**src/rtl/keypad_scanner_if.sv**
```systemverilog
// Keypad-side signal bundle: row sense in, column drive and decoded key out.
// The scanner is the master; the keypad model or pad ring sits on the slave side.
interface keypad_scanner_if;
    logic [3:0] row;
    logic [3:0] col;
    logic       key_valid;
    logic [3:0] key_code;
    logic [1:0] dbg_state;

    // No handshake: key_valid is a level that stays high while the accepted
    // key is held, and key_code is stable for as long as key_valid is high.
    modport master (
        input  row,
        output col,
        output key_valid,
        output key_code,
        output dbg_state
    );

    modport slave (
        output row,
        input  col,
        input  key_valid,
        input  key_code,
        input  dbg_state
    );
endinterface

```
**src/rtl/keypad_scanner.sv**
```systemverilog
// 4x4 matrix keypad scanner: walks one active-low column at a time, debounces
// press and release of a single key, and reports a 4-bit key code.
module keypad_scanner #(
    parameter int SCAN_DIV        = 1000,
    parameter int DEBOUNCE_CYCLES = 200000
) (
    input logic              clk,
    input logic              rst,
    keypad_scanner_if.master kp
);

    localparam int DIV_W = $clog2(SCAN_DIV);
    localparam int CNT_W = $clog2(DEBOUNCE_CYCLES + 1);
    localparam logic [DIV_W-1:0] DIV_LAST = DIV_W'(SCAN_DIV - 1);
    localparam logic [CNT_W-1:0] CNT_LAST = CNT_W'(DEBOUNCE_CYCLES - 1);

    typedef enum logic [1:0] {
        SCAN        = 2'd0,
        DEB_PRESS   = 2'd1,
        PRESSED     = 2'd2,
        DEB_RELEASE = 2'd3
    } state_e;

    state_e           state_q;
    logic [3:0]       meta_q;
    logic [3:0]       rs_q;
    logic [DIV_W-1:0] div_q;
    logic [1:0]       ci_q;
    logic [1:0]       ri_q;
    logic [CNT_W-1:0] cnt_q;
    logic             key_valid_q;
    logic [3:0]       key_code_q;

    logic             one_low;
    logic [1:0]       low_idx;
    logic [3:0]       pat;

    function automatic logic [3:0] map_code(input logic [1:0] r, input logic [1:0] c);
        logic [3:0] code;
        case ({r, c})
            4'h0: code = 4'h1;
            4'h1: code = 4'h2;
            4'h2: code = 4'h3;
            4'h3: code = 4'hA;
            4'h4: code = 4'h4;
            4'h5: code = 4'h5;
            4'h6: code = 4'h6;
            4'h7: code = 4'hB;
            4'h8: code = 4'h7;
            4'h9: code = 4'h8;
            4'hA: code = 4'h9;
            4'hB: code = 4'hC;
            4'hC: code = 4'hE;
            4'hD: code = 4'h0;
            4'hE: code = 4'hF;
            default: code = 4'hD;
        endcase
        return code;
    endfunction

    // Two or more rows low in one column is a ghost/multi-key and is ignored.
    always_comb begin
        one_low = 1'b1;
        low_idx = 2'd0;
        case (rs_q)
            4'b1110: low_idx = 2'd0;
            4'b1101: low_idx = 2'd1;
            4'b1011: low_idx = 2'd2;
            4'b0111: low_idx = 2'd3;
            default: one_low = 1'b0;
        endcase
    end

    assign pat = ~(4'b0001 << ri_q);

    always_ff @(posedge clk or negedge rst) begin
        if (!rst) begin
            state_q     <= SCAN;
            meta_q      <= 4'hF;
            rs_q        <= 4'hF;
            div_q       <= '0;
            ci_q        <= 2'd0;
            ri_q        <= 2'd0;
            cnt_q       <= '0;
            key_valid_q <= 1'b0;
            key_code_q  <= 4'h0;
        end else begin
            meta_q <= kp.row;
            rs_q   <= meta_q;
            case (state_q)
                SCAN: begin
                    if (div_q == DIV_LAST) begin
                        div_q <= '0;
                        if (one_low) begin
                            ri_q    <= low_idx;
                            cnt_q   <= '0;
                            state_q <= DEB_PRESS;
                        end else begin
                            ci_q <= ci_q + 2'd1;
                        end
                    end else begin
                        div_q <= div_q + DIV_W'(1);
                    end
                end
                DEB_PRESS: begin
                    if (rs_q != pat) begin
                        cnt_q   <= '0;
                        ci_q    <= ci_q + 2'd1;
                        state_q <= SCAN;
                    end else if (cnt_q == CNT_LAST) begin
                        key_code_q  <= map_code(ri_q, ci_q);
                        key_valid_q <= 1'b1;
                        cnt_q       <= '0;
                        state_q     <= PRESSED;
                    end else begin
                        cnt_q <= cnt_q + CNT_W'(1);
                    end
                end
                PRESSED: begin
                    // A second key in the frozen column changes rs but is not all-high.
                    if (rs_q == 4'hF) begin
                        cnt_q   <= '0;
                        state_q <= DEB_RELEASE;
                    end
                end
                DEB_RELEASE: begin
                    if (rs_q == 4'hF) begin
                        if (cnt_q == CNT_LAST) begin
                            key_valid_q <= 1'b0;
                            cnt_q       <= '0;
                            ci_q        <= ci_q + 2'd1;
                            state_q     <= SCAN;
                        end else begin
                            cnt_q <= cnt_q + CNT_W'(1);
                        end
                    end else if (rs_q == pat) begin
                        cnt_q   <= '0;
                        state_q <= PRESSED;
                    end else begin
                        cnt_q <= '0;
                    end
                end
                default: state_q <= SCAN;
            endcase
        end
    end

    assign kp.col       = ~(4'b0001 << ci_q);
    assign kp.key_valid = key_valid_q;
    assign kp.key_code  = key_code_q;
    assign kp.dbg_state = state_q;

endmodule

```
**src/flat_wrapper.sv**
```systemverilog
// flat-port wrapper written by rule: the top's interface ports become plain ports
module keypad_scanner_flat 
#(
    parameter int SCAN_DIV        = 1000,
    parameter int DEBOUNCE_CYCLES = 200000
)
  (clk, rst, kp_row, kp_col, kp_key_valid, kp_key_code, kp_dbg_state);
  keypad_scanner_if kp_i ();
  input logic clk;
  input logic rst;
  input wire logic [$bits(kp_i.row)-1:0] kp_row;
  output wire logic [$bits(kp_i.col)-1:0] kp_col;
  output wire logic [$bits(kp_i.key_valid)-1:0] kp_key_valid;
  output wire logic [$bits(kp_i.key_code)-1:0] kp_key_code;
  output wire logic [$bits(kp_i.dbg_state)-1:0] kp_dbg_state;
  assign kp_i.row = kp_row;
  assign kp_col = kp_i.col;
  assign kp_key_valid = kp_i.key_valid;
  assign kp_key_code = kp_i.key_code;
  assign kp_dbg_state = kp_i.dbg_state;
  keypad_scanner #(.SCAN_DIV(SCAN_DIV), .DEBOUNCE_CYCLES(DEBOUNCE_CYCLES)) u_core (.clk(clk), .rst(rst), .kp(kp_i));
endmodule
```
**config.mk**
```make
export PLATFORM = asap7
export DESIGN_NAME = keypad_scanner_flat
export DESIGN_NICKNAME = d
export VERILOG_FILES = /design/src/rtl/keypad_scanner_if.sv /design/src/rtl/keypad_scanner.sv /design/src/flat_wrapper.sv
export SDC_FILE = /design/constraint.sdc
export NUM_CORES = 1
export LEC_CHECK = 0
export ABC_AREA = 1
export ABC_CLOCK_PERIOD_IN_PS = 850
export BUFFER_PORTS_ARGS = -buffer_cell BUFx4_ASAP7_75t_R
export CORE_MARGIN = 1.2
export CORE_UTILIZATION = 45
export CORNER = WC
export DETAILED_ROUTE_END_ITERATION = 8
export PLACE_DENSITY = 0.67
export SYNTH_ARGS = -nofsm -noshare
export SYNTH_HDL_FRONTEND = slang
export SYNTH_SLANG_ARGS = --single-unit
```
**constraint.sdc**
```tcl
# times in ps, capacitances in fF
create_clock -name clk -period 850 [get_ports clk]
set_input_delay 42.5 -clock clk [delete_from_list [all_inputs] [get_ports clk]]
set_output_delay 42.5 -clock clk [all_outputs]
set_load 2 [all_outputs]
```
* Word-level counts from Yosys, hierarchy flattened *
Memory sizes are Yosys's and may differ from the RTL's. A register that Yosys moved wholly into a read port is not among the register bits.
Index checks and enable logic that the tools add are counted.

cells by class
  reductions and logical operators = 11
  equality and inequality tests = 24
  shift-type cells = 2
  bitwise gates (word level) = 3
  multiplexer cells = 30
  add/sub/neg operators = 3

operator list
  operator                                                               count
  18-bit two-way mux                                                     6
  18-bit case mux with 4 select lines                                    1
  2-bit two-way mux                                                      13
  18-bit by 1-bit adder with 18-bit output, second input constant        1
  18-bit equality test, second input constant                            1
  4-bit equality test, second input constant                             4
  2-bit by 1-bit != test with 1-bit output, second input constant        7
  2-bit case mux with 3 select lines                                     2
  6-bit AND reduction                                                    2
  10-bit by 1-bit adder with 10-bit output, second input constant        1
  10-bit equality test, second input constant                            1
  10-bit two-way mux                                                     1
  3-bit AND reduction                                                    3
  4-bit NOT                                                              2
  2-bit case mux with 4 select lines                                     1
  1-bit by 2-bit << shifter with 4-bit output, first input constant      2
  3-bit by 1-bit != test with 1-bit output, second input constant        2
  1-bit two-way mux                                                      5
  5-bit AND reduction                                                    1
  2-bit equality test, second input constant                             2
  4-bit by 3-bit equality test with 1-bit output, second input constant  1
  4-bit equality test                                                    1
  2-bit != test, second input constant                                   2
  4-bit != test                                                          1
  other kinds (10)                                                       10

word-level totals
  input port bits = 6
  bits in read-only memories = 64
  bits in registers = 43
  logic and storage cells = 82
  memories kept = 1

memories
  name              depth  bits a word  read ports  clocked after Yosys merged registers in  wr ports  line                  RTL
  (name not given)  16     4            1           1                                        0         keypad_scanner.sv:40  case ({r, c})

* Depth between registers and ports, before layout *
Gate-level depths: netlist of the first run.

  depth after elaboration = 6
  gate-level depth with buffers = 10
  mapped depth without buffers = 10

* Least setup slack after synthesis of the first run *
Ideal clock, no wire load.

  path type = flip-flop to flip-flop
  from = register u_core.cnt_q[0]
  to = register u_core.ci_q[1]
  buffers on the path = 0
  setup slack = 436.3 ps
  arrival = 377.5 ps
  period minus slack after synthesis = 413.7 ps
  data required time = 813.8 ps
  library setup time = 36.2 ps
  cell stages (with the launch flop) = 9
  cells stage by stage = DFFASRHQNx1 -> NOR2x2 -> NAND3x2 -> NOR2x2 -> AOI21x1 -> NOR3x1 -> INVx2 -> OAI21x1 -> NAND2x2

between the ends
  cells in the longest elaborated chain, start to end = 3

RTL lines
  what                                                       line                   RTL
  start, declared                                            keypad_scanner.sv:30   logic [CNT_W-1:0] cnt_q;
  start signal, assigned                                     keypad_scanner.sv:116  cnt_q <= cnt_q + CNT_W'(1);
  start signal, assigned                                     keypad_scanner.sv:134  cnt_q <= cnt_q + CNT_W'(1);
  18-bit equality test                                       keypad_scanner.sv:128  if (cnt_q == CNT_LAST) begin
  2-bit by 1-bit != test with 1-bit output (no source line)  -
  6-bit AND reduction (no source line)                       -
  end signal, assigned                                       keypad_scanner.sv:99   ci_q <= ci_q + 2'd1;
  end signal, assigned                                       keypad_scanner.sv:108  ci_q <= ci_q + 2'd1;
  end signal, assigned                                       keypad_scanner.sv:131  ci_q <= ci_q + 2'd1;
  end, declared                                              keypad_scanner.sv:28   logic [1:0] ci_q;

Every way passes these cells.
A chain may end at the register's enable or synchronous reset.

* Worst setup path in the final report of the first run *
  from = register u_core.ri_q[0]
  to = register u_core.state_q[1], in the netlist u_core.kp.dbg_state[1]

between the ends
  cells in the longest elaborated chain, start to end = 5

RTL lines
  what                                                                                                   line                                          RTL
  start, declared                                                                                        keypad_scanner.sv:29                          logic [1:0] ri_q;
  start signal, assigned                                                                                 keypad_scanner.sv:95                          ri_q <= low_idx;
  1-bit by 2-bit << shifter with 4-bit output *                                                          keypad_scanner.sv:74                          assign pat = ~(4'b0001 << ri_q);
  4-bit NOT *                                                                                            keypad_scanner.sv:74
  4-bit equality test / 4-bit != test (equally long branches)                                            keypad_scanner.sv:136, keypad_scanner.sv:106
  3-bit by 1-bit != test with 1-bit output (no source line) / 2-bit two-way mux (equally long branches)  -
  6-bit AND reduction (no source line) / 2-bit case mux with 4 select lines (equally long branches)      -
  end signal, assigned                                                                                   keypad_scanner.sv:78                          state_q <= SCAN;
  end signal, assigned                                                                                   keypad_scanner.sv:138                         state_q <= PRESSED;
  end signal, assigned                                                                                   keypad_scanner.sv:143                         default: state_q <= SCAN;
  end, declared                                                                                          keypad_scanner.sv:24                          state_e state_q;

Mark *: on every way between the ends. The rest lies on a longest branch, timed or not.

==> impl_metrics.yaml, run 1 <==
run_status:
  status: "completed"
critical_path:
  reg2reg_to: "u_core.kp.dbg_state[1]"
  endpoint_kind: "register"
  critical_path_class: "reg -> reg"
  start_kind: "register"
  reg2reg_depth: 8
  r2r_slack_ps: 284
  crit_required_ps: 909
  r2r_start: "u_core.ri_q[0]"
  cp_data_arrival_time_ps: 625
  crit_path_max_fanout: 12
finish:
  nets: 414
  diodes: 0
  drive_above_1_share_pct: 26.89
  final_cell_mix: "52 x INVx1, 47 x DFFASRHQNx1, 47 x TIEHIx1"
  multi_input_area_um2: 24.79
  mostFrequentLayoutCell: "INVx1"
  area_growth_pct: 14.17
  final-seq-area_um2: 17.82
  nFillCells: 547
synth:
  synth_compound_area_share_pct: 15.21
  synthTopCellsByArea: "DFFASRHQNx1 38%, NOR2x1 7.6%, NAND2x1 6.8%"
  yosysUniqueCellTypes: 38
  synth_area_um2: 46.31
  synth_area_per_cell_um2: 0.1395
  synth_adder_area_share_pct: 0
  synth_comb_area_leader: "simple AND/OR/NAND/NOR gates"
  synth-seq-cells: 47
  synth_top_area_share_pct: 38.48
  netlist.top_cell.by_area: "DFFASRHQNx1"
  synth_cells: 332
  yosys_warnings: 1
  synth_xor_area_share_pct: 6.927
  ys_seq_area_share_pct: 38.48
  synthSimpleGateAreaFrac_pct: 31.39
grt:
  grt_first_pass_wirelength_um: 1222
  grt_usage_pct: 5.676
  first_global_vias: 2688
  grt_start_max_net_pins: 48
  gr-total-overflow: 0
routing:
  avgViaCountPerCell: 5.986
  vias: 2891
  post_drt_wl_per_cell_um: 1.462
  drtIter0Drc: 63
  dr.pass1.iters: 3
  route.antenna.remaining_nets: 0
  drt-total-wl_um: 706
  drc: 0
floorplan:
  io_pins: 17
  core_um2: 100.9
  start_util_pct: 45.90
  row_count: 37
  dieArea_um2: 157.4
  dieHeight_um: 12.54
  die_x_um: 12.54
clocking:
  postCtsHoldBufs: 9
  cts_buffers: 5
  cts.sinks: 47
  clk_latency_ps: 86
  clkTransAtPathRegs_ps: 65
  clock_path_buffers: 2
  cts_resized: 0
  postCtsSetupBuffers: 0
  cts_root_buffer: "BUFx2"
  cts_max_level: 2
  cts_tree: "built"
power:
  p_clk_share_pct: 38.1
  power_frac_seq_pct: 51.3
  swShare_pct: 34.85
  total_leakage_power_uw: 0.5839
  ir_drop_mv: 0.5797
  p_comb_share_pct: 10.6
  p_sw_uw: 21.51
  powerDensity_mw_per_mm2: 1167
  p_int_uw: 39.61
timing:
  slew_viol_final: 0
  finalHoldViolCount: 0
  min_period_over_period_pct: 66.56
  rsz0062_at_grt: "no"
  setup_viol: 0
  fin_tns_setup_ps: 0
  finalCriticalPeriod_ps: 565.8
  slew_headroom_pct: 33.28
  clock_skew_ps: 9.860
  fin_ws_ps: 284.2
  fmax_mhz: 1768
  tightest_slew_ps: 213.5
  hold_ws_ps: 3.305
placed_design:
  io_buffers: 16
  place_hpwl_um: 525.3
  pre_cts_ws_ps: 293.5
  gp_congestion: 0.5481
hold_path:
  hp-class: "in -> async"
job:
  cap_violations: 0
==> sequential cells by signal, summed over array words and instances (netlist names) <==
| register | flops |
|---|---|
| u_core.cnt_q | 18 |
| u_core.div_q | 10 |
| u_core.kp.key_code | 4 |
| u_core.meta_q | 4 |
| u_core.rs_q | 4 |
| u_core.ci_q | 2 |
| u_core.kp.dbg_state | 2 |
| u_core.ri_q | 2 |
| u_core.kp.key_valid | 1 |
==> stage by stage <==
step | cells | power [uW] | util (%) | instance area, um^2
6_report | 483 | 61.70 | 52.41 | 52.87
5_1_grt | 483 | 64.20 | 52.41 | 52.87
4_1_cts | 479 | 61.96 | 52.12 | 52.58
3_5_place_dp | 462 | 38.44 | 50.89 | 51.34
3_3_place_gp | 462 | 38.36 | 50.89 | 51.34
2_1_floorplan | 378 | 36.62 | - | 48.32
==> cells in the mapped netlist (all sizes together) <==
| cell | count |
|---|---|
| AND2 | 16 |
| AND3 | 12 |
| AND4 | 3 |
| AO21 | 8 |
| AO22 | 5 |
| AO31 | 1 |
| AO32 | 1 |
| AOI21 | 6 |
| AOI211 | 1 |
| AOI22 | 2 |
| BUF | 6 |
| DFFASRHQN | 47 |
| INV | 61 |
| NAND2 | 43 |
| NAND3 | 12 |
| NOR2 | 42 |
| NOR3 | 6 |
| OA21 | 7 |
| OA211 | 2 |
| OAI21 | 17 |
| OAI22 | 8 |
| OR2 | 1 |
| OR3 | 1 |
| OR4 | 3 |
| TIEHI | 1 |
| XNOR2 | 4 |
| XOR2 | 16 |
==> layer usage <==
layer / part of all wire (%) / routed length, um / track usage (%) / vias to the layer above
M2: 44 / 308 / 13.27 / 1637
M7: 0 / 0 / 0 / -
M3: 50 / 353 / 11.51 / 87
M5: 2.1 / 15 / 1.526 / 0
M4: 4.0 / 28 / 1.259 / 16
M6: 0 / 0 / 0 / 0
M1: - / - / - / 1151
==> kinds of logic after synthesis <==
group                  count (synthesis)
AND/OR/NAND/NOR                      139
buffers and inverters                 67
AO/OA/AOI/OAI                         58
flip-flops                            47
XOR/XNOR                              20
other                                  1
==> cell type report <==
type                            count  share of cell area (%)
Clock buffer                        6                  0.8274
Clock inverter                      2                  0.2758
Inverter                           61                   5.461
Multi-Input combinational cell    217                   46.88
Sequential cell                    47                   33.70
Tap cell                           74                   4.082
Tie cell                           47                   3.889
Timing Repair Buffer               29                   4.881
==> power by group through the flow <==
stage / Sequential [uW] / Clock [uW] / Combinational [uW]
floorplan: 32.7 / 0 / 3.95
global placement: 32.7 / 0 / 5.63
detailed placement: 32.7 / 0 / 5.70
CTS: 31.7 / 24.0 / 6.25
global route: 31.7 / 25.5 / 6.97
finish: 31.7 / 23.5 / 6.53
==> worst max-delay path by stage <==
| stage | from | end | slack (ps) | cells after the start |
|---|---|---|---|---|
| after CTS | u_core.ri_q[0] | u_core.kp.dbg_state[1] | 282 | 8 |
| after detailed placement | u_core.ri_q[0] | u_core.kp.dbg_state[1] | 294 | 8 |
| after global placement | u_core.ri_q[0] | u_core.kp.dbg_state[1] | 302 | 8 |
| final | u_core.ri_q[0] | u_core.kp.dbg_state[1] | 284 | 8 |
| after floorplan | u_core.cnt_q[0] | u_core.ci_q[1] | 436 | 8 |
| after global routing | u_core.ri_q[0] | u_core.kp.dbg_state[1] | 255 | 8 |
==> critical path: stages, from the launching register on <==
cell         delay [ps]
DFFASRHQNx1         165
INVx1                64
NAND3x1              46
NAND2x1              32
NAND2x2              31
NOR3x2               34
OAI21x1             107
NAND2x1              35
OAI21x1              24
(Power assumes the default switching activity.)
==> run 2, diff against run 1 <==
--- a/config.mk
+++ b/config.mk
@@ -5,8 +5,8 @@
 export SDC_FILE = /design/constraint.sdc
 export NUM_CORES = 1
 export LEC_CHECK = 0
-export ABC_AREA = 1
-export ABC_CLOCK_PERIOD_IN_PS = 850
+export ABC_AREA = 0
+export ABC_CLOCK_PERIOD_IN_PS = 580
 export BUFFER_PORTS_ARGS = -buffer_cell BUFx4_ASAP7_75t_R
 export CORE_MARGIN = 1.2
 export CORE_UTILIZATION = 45
==> constraint.sdc (replaced) <==
# times in ps, capacitances in fF
create_clock -name clk -period 580 [get_ports clk]
set_input_delay 29 -clock clk [delete_from_list [all_inputs] [get_ports clk]]
set_output_delay 29 -clock clk [all_outputs]
set_load 2 [all_outputs]
==> run 2 against run 1 <==
- synthesized cell count decreased by 15%
- via count decreased by 7.0%
- worst setup slack got worse by 230 ps
- worst hold slack improved by 18 ps
- synthesized area decreased by 11%
- critical endpoint is now u_core.cnt_q[7]
- largest power group unchanged
- highest routed layer unchanged
==> impl_metrics.yaml, run 2 <==
synth:
  synth-seq-cells: 47
  synth_area_um2: 41.29
  synth_top_area_share_pct: 43.15
  synth_common_cells: "47 x DFFASRHQNx1, 26 x INVx1, 17 x OR3x1"
  synthTopCellsByArea: "DFFASRHQNx1 43%, OA211x2 4.0%, OAI21x1 4.0%"
  synth_ff_type: "DFFASRHQNx1"
  netlist.top_cell.by_area: "DFFASRHQNx1"
  yosys_warnings: 1
  synth_cells: 283
  ys_async_sr_fraction_pct: 100.0
  ys_seq_area_share_pct: 43.15
  synth_area_per_cell_um2: 0.1459
  yosysUniqueCellTypes: 38
  yosysMostFrequentCell: "DFFASRHQNx1"
finish:
  largest-register: "u_core.cnt_q"
  nets: 353
  area_growth_pct: 13.31
  largest_reg_flops: 18
  drive_above_1_share_pct: 33.05
  multi_input_area_um2: 19.68
  nFillCells: 484
  final-seq-area_um2: 17.82
  final_cell_mix: "47 x DFFASRHQNx1, 47 x TIEHIx1, 26 x INVx1, 26 x BUFx2, 17 x OR3x1"
  top_regs: "u_core.cnt_q: 18 flops, u_core.div_q: 10 flops"
  diodes: 0
grt:
  grt_start_max_net_pins: 40
  gr-usage-m3_pct: 12.42
  grt_first_pass_wirelength_um: 1145
  grt_util_m4_pct: 1.432
  top_usage_layer: "M2"
  grtUsagem2_pct: 13.12
  first_global_vias: 2481
  grt_usage_pct: 5.861
  gr-total-overflow: 0
critical_path:
  reg2reg_depth: 7
  crit_required_ps: 638
  r2r_slack_ps: 52
  endpoint_kind: "register"
  reg2reg_to: "u_core.cnt_q[7]"
  r2r_start: "u_core.rs_q[2]"
  cp_data_arrival_time_ps: 586
  crit_path_max_fanout: 21
  critical_path_class: "reg -> reg"
  start_kind: "register"
clocking:
  cts_buffers: 5
  cts_tree: "built"
  cts_root_buffer: "BUFx2"
  postCtsSetupBuffers: 0
  clock_path_buffers: 2
  cts.sinks: 47
  cts_max_level: 2
  clk_latency_ps: 85
  clkTransAtPathRegs_ps: 69
job:
  cap_violations: 0
timing:
  slew_headroom_pct: 58.51
  tightest_slew_ps: 132.8
  fin_tns_setup_ps: 0
  rsz0062_at_grt: "no"
  setup_viol: 0
  clock_skew_ps: 9.455
  fmax_mhz: 1895
  slew_viol_final: 0
  finalHoldViolCount: 0
  finalCriticalPeriod_ps: 527.7
  min_period_over_period_pct: 90.98
power:
  power_frac_seq_pct: 49.9
  swShare_pct: 32.06
  ir_drop_mv: 0.9977
  powerDensity_mw_per_mm2: 1996
  p_sw_uw: 29.94
  p_int_uw: 62.92
  p_comb_share_pct: 8.1
  p_total_uw: 93.38
  total_leakage_power_uw: 0.5253
  p_clk_share_pct: 42.0
placed_design:
  place_hpwl_um: 471.2
  gp_congestion: 0.5388
  io_buffers: 16
routing:
  route.antenna.remaining_nets: 0
  drt-total-wl_um: 684
  vias: 2690
  drc: 0
  avgViaCountPerCell: 6.466
  dr.pass1.iters: 3
  drtIter0Drc: 48
  post_drt_wl_per_cell_um: 1.644
floorplan:
  die_x_um: 11.98
  dieHeight_um: 11.98
  start_util_pct: 47.33
  dieArea_um2: 143.5
  core_um2: 87.25
  row_count: 34
  io_pins: 17
hold_path:
  hp-class: "in -> reg"
  hold_end: "u_core.meta_q[1]"
  worstHoldStart: "kp_row[1]"
  holdPathStages: 4
run_status:
  status: "completed"
[run 2: cell types whose count changed after synthesis, moves of 11 or more]
cell / previous run / this run
NOR2x1: 40 / 7
INVx1: 52 / 26
NAND2x1: 36 / 11
OR3x1: 1 / 17
BUFx2: 1 / 13
OA211x2: 2 / 14
NAND3x1: 11 / 0
OR2x2: 1 / 12
[run 2: final cells by class]
class,count,share of cell area (%)
inverters,27,2.555
tie cells,47,4.394
clock buffers,7,1.371
multi-input cells,181,42.07
flip-flops and latches,47,38.08
repair buffers,38,7.105
clock inverters,1,0.1870
well taps,68,4.238
[run 2: worst max-delay path by stage]
stage / start / end / slack (ps) / depth (start not counted)
global route: u_core.rs_q[2] / u_core.cnt_q[17] / 36 / 7
floorplan: u_core.rs_q[3] / u_core.cnt_q[3] / 78 / 9
global placement: u_core.rs_q[2] / u_core.cnt_q[0] / 70 / 7
finish: u_core.rs_q[2] / u_core.cnt_q[7] / 52 / 7
CTS: u_core.rs_q[2] / u_core.cnt_q[7] / 54 / 7
detailed placement: u_core.rs_q[2] / u_core.cnt_q[7] / 63 / 7
[run 2: worst max-delay path, stage by stage (launching register included)]
cell         delay, ps
DFFASRHQNx1        151
XOR2x1              60
OA211x2             59
OA211x2             69
NOR2x2              22
BUFx3               63
OR3x1               40
AND3x1              35
[run 2: stage by stage]
step	setup slack, ps	utilization [%]	instances	cell area (um^2)	hold slack [ps]
after floorplan	78.11	-	329	43.30	-13.84
after global placement	70.40	51.29	391	44.75	47.54
after detailed placement	62.51	51.29	391	44.75	47.60
after CTS	53.63	53.54	415	46.71	0.2176
after global routing	35.98	53.63	416	46.79	10.39
final	52.30	53.63	416	46.79	21.20
[run 2: layer usage]
layer  wire length, um  share of wire (%)
M7                   0                  0
M5                  12                1.8
M2                 273                 40
M6                   0                  0
M3                 361                 53
M4                  36                5.3
[run 2: power by group through the flow]
| stage | registers [uW] | clock network [uW] | logic (uW) |
|---|---|---|---|
| floorplan | 47.5 | 0 | 4.37 |
| global placement | 48.1 | 0 | 5.80 |
| detailed placement | 48.2 | 0 | 5.85 |
| CTS | 46.6 | 40.5 | 7.46 |
| global route | 46.7 | 42.6 | 8.17 |
| finish | 46.6 | 39.2 | 7.59 |
[run 2: cells by family after synthesis]
family                    count (synthesis)  share of synthesized area, %
DFF                                      47                         43.15
buffers and inverters                    54                         9.075
other                                     1                        0.1059
AOI/OAI and AO/OA                        67                         18.89
and+or+nand+nor                         101                         23.69
xor gates and xnor gates                 13                         5.085
[run 2: timing repair]
action | in CTS | in global routing
hold buffers | 16 | 1
endpoints found under the setup margin | 0 | 0
hold endpoints to repair | 51 | 3
==> run 3, diff against run 2 <==
--- a/config.mk
+++ b/config.mk
@@ -7,12 +7,12 @@
 export LEC_CHECK = 0
 export ABC_AREA = 0
 export ABC_CLOCK_PERIOD_IN_PS = 580
-export BUFFER_PORTS_ARGS = -buffer_cell BUFx4_ASAP7_75t_R
 export CORE_MARGIN = 1.2
 export CORE_UTILIZATION = 45
 export CORNER = WC
 export DETAILED_ROUTE_END_ITERATION = 8
-export PLACE_DENSITY = 0.67
+export DONT_BUFFER_PORTS = 1
+export PLACE_DENSITY = 0.65
 export SYNTH_ARGS = -nofsm -noshare
 export SYNTH_HDL_FRONTEND = slang
 export SYNTH_SLANG_ARGS = --single-unit
==> run 3 against run 2 <==
- via count down 0.45%
- non-clock buffer count decreased by 13
- critical path type unchanged
- sequential share of layout area grew 1.1 points
==> impl_metrics.yaml, run 3 (same netlist as run 2, synthesis figures left out) <==
job:
  cap_violations: 0
critical_path:
  start_kind: "register"
  crit_family: "flip-flops"
  reg2reg_depth: 7
  r2r_start: "u_core.rs_q[2]"
  crit_end: "u_core.cnt_q[17]"
  crit_top_cell: "OA211x2"
  critical_path_class: "reg -> reg"
  cp.depth: 7
  slowest_delay_ps: 151
  crit_path_max_fanout: 21
  crit_start: "u_core.rs_q[2]"
  r2r_slack_ps: 50
  crit_chain: "XOR2x1 -> OA211x2 -> OA211x2 -> NOR2x2 -> BUFx3 -> OR3x1 -> AND3x1"
  cp_data_arrival_time_ps: 590
  path_buf_inv: 1
  crit_slowest_cell: "DFFASRHQNx1"
  endpoint_kind: "register"
  crit_required_ps: 640
  reg2reg_to: "u_core.cnt_q[17]"
power:
  p_sw_uw: 30.52
  power_frac_seq_pct: 50.0
  p_clk_share_pct: 42.2
  ir_drop_mv: 0.6623
  total_leakage_power_uw: 0.4820
  swShare_pct: 32.70
  p_comb_share_pct: 7.8
  p_int_uw: 62.33
  powerDensity_mw_per_mm2: 2050
timing:
  slew_headroom_pct: 57.31
  min_period_over_period_pct: 91.39
  finalHoldViolCount: 0
  fmax_mhz: 1887
  tightest_slew_ps: 136.6
  clock_skew_ps: 8.564
  rsz0062_at_grt: "no"
  hold_ws_ps: 9.966
  slew_viol_final: 0
  setup_viol: 0
  fin_tns_setup_ps: 0
  finalCriticalPeriod_ps: 530.1
placed_design:
  place_hpwl_um: 487.6
  io_buffers: 0
  gp_congestion: 0.5688
floorplan:
  io_pins: 17
  row_count: 34
  dieHeight_um: 11.98
  core_um2: 87.25
  die_x_um: 11.98
  start_util_pct: 47.33
  dieArea_um2: 143.5
finish:
  drive_above_1_share_pct: 30.45
  diodes: 0
  final-seq-area_um2: 17.82
  largest-register: "u_core.cnt_q"
  largest_reg_flops: 18
  top_regs: "u_core.cnt_q: 18 flops, u_core.div_q: 10 flops"
  area_growth_pct: 10.24
  nFillCells: 471
  nets: 340
  multi_input_area_um2: 19.68
  final_cell_mix: "47 x DFFASRHQNx1, 47 x TIEHIx1, 27 x BUFx2"
grt:
  grt_start_max_net_pins: 48
  first_global_vias: 2504
  grt_first_pass_wirelength_um: 1175
  gr-total-overflow: 0
  grt_usage_pct: 5.987
routing:
  post_drt_wl_per_cell_um: 1.690
  drc: 0
  route.antenna.remaining_nets: 0
  drtIter0Drc: 67
  avgViaCountPerCell: 6.645
  drt-total-wl_um: 681
  vias: 2678
  dr.pass1.iters: 2
run_status:
  status: "completed"
clocking:
  cts_tree: "built"
  cts.sinks: 47
  clock_path_buffers: 2
  cts_max_level: 2
  clkTransAtPathRegs_ps: 68
  cts_root_buffer: "BUFx2"
  clk_latency_ps: 85
  cts_buffers: 5
hold_path:
  hp-class: "in -> reg"
[run 3: worst min-delay path, stage by stage]
cell	delay, ps
BUFx2	23
BUFx2	26
BUFx2	26
BUFx2	26
[run 3: layout make-up]
cell class | count | area share, %
sequential | 47 | 39.14
inverter | 27 | 2.627
multi-input combinational | 181 | 43.24
clock buffer | 6 | 1.249
timing repair buffer | 25 | 4.484
tie | 47 | 4.516
clock inverter | 2 | 0.3844
tap | 68 | 4.356
[run 3: worst min path at each step]
stage	depth (start not counted)	start	endpoint
4_1_cts	4	kp_row[3]	u_core.meta_q[3]
3_5_place_dp	0	rst	u_core.rs_q[0]
6_report	4	kp_row[3]	u_core.meta_q[3]
5_1_grt	4	kp_row[1]	u_core.meta_q[1]
2_1_floorplan	0	rst	u_core.meta_q[0]
3_3_place_gp	0	rst	u_core.rs_q[0]
[run 3: layer usage]
layer / wire length (um) / up-vias / global-route usage, %
M1: - / 1023 / -
M2: 264 / 1533 / 13.34
M3: 357 / 108 / 12.80
M4: 45 / 14 / 1.514
M5: 13 / 0 / 1.309
M6: 0 / 0 / 0
M7: 0 / - / 0
[run 3: stage by stage]
step / power [uW] / util (%) / area, um^2 / setup WS, ps / std cells
finish: 93.33 / 52.17 / 45.52 / 49.93 / 403
global route: 97.01 / 52.17 / 45.52 / 34.22 / 403
CTS: 94.42 / 52.17 / 45.52 / 48.68 / 403
detailed placement: 51.72 / 49.42 / 43.11 / 62.12 / 375
global placement: 51.69 / 49.42 / 43.11 / 69.55 / 375
floorplan: 51.88 / - / 43.30 / 78.11 / 329
[run 3: timing repair]
action / 4_1_cts / 5_1_grt
hold buffers: 20 / 0
setup buffers: 0 / 0
endpoints found under the hold margin: 51 / 0
[run 3: power groups by stage]
| stage | clock network [uW] | logic, uW | registers, uW |
|---|---|---|---|
| 3_3_place_gp | 0 | 3.54 | 48.1 |
| 2_1_floorplan | 0 | 4.37 | 47.5 |
| 5_1_grt | 42.4 | 7.89 | 46.7 |
| 3_5_place_dp | 0 | 3.56 | 48.2 |
| 6_report | 39.4 | 7.31 | 46.6 |
| 4_1_cts | 40.6 | 7.21 | 46.6 |
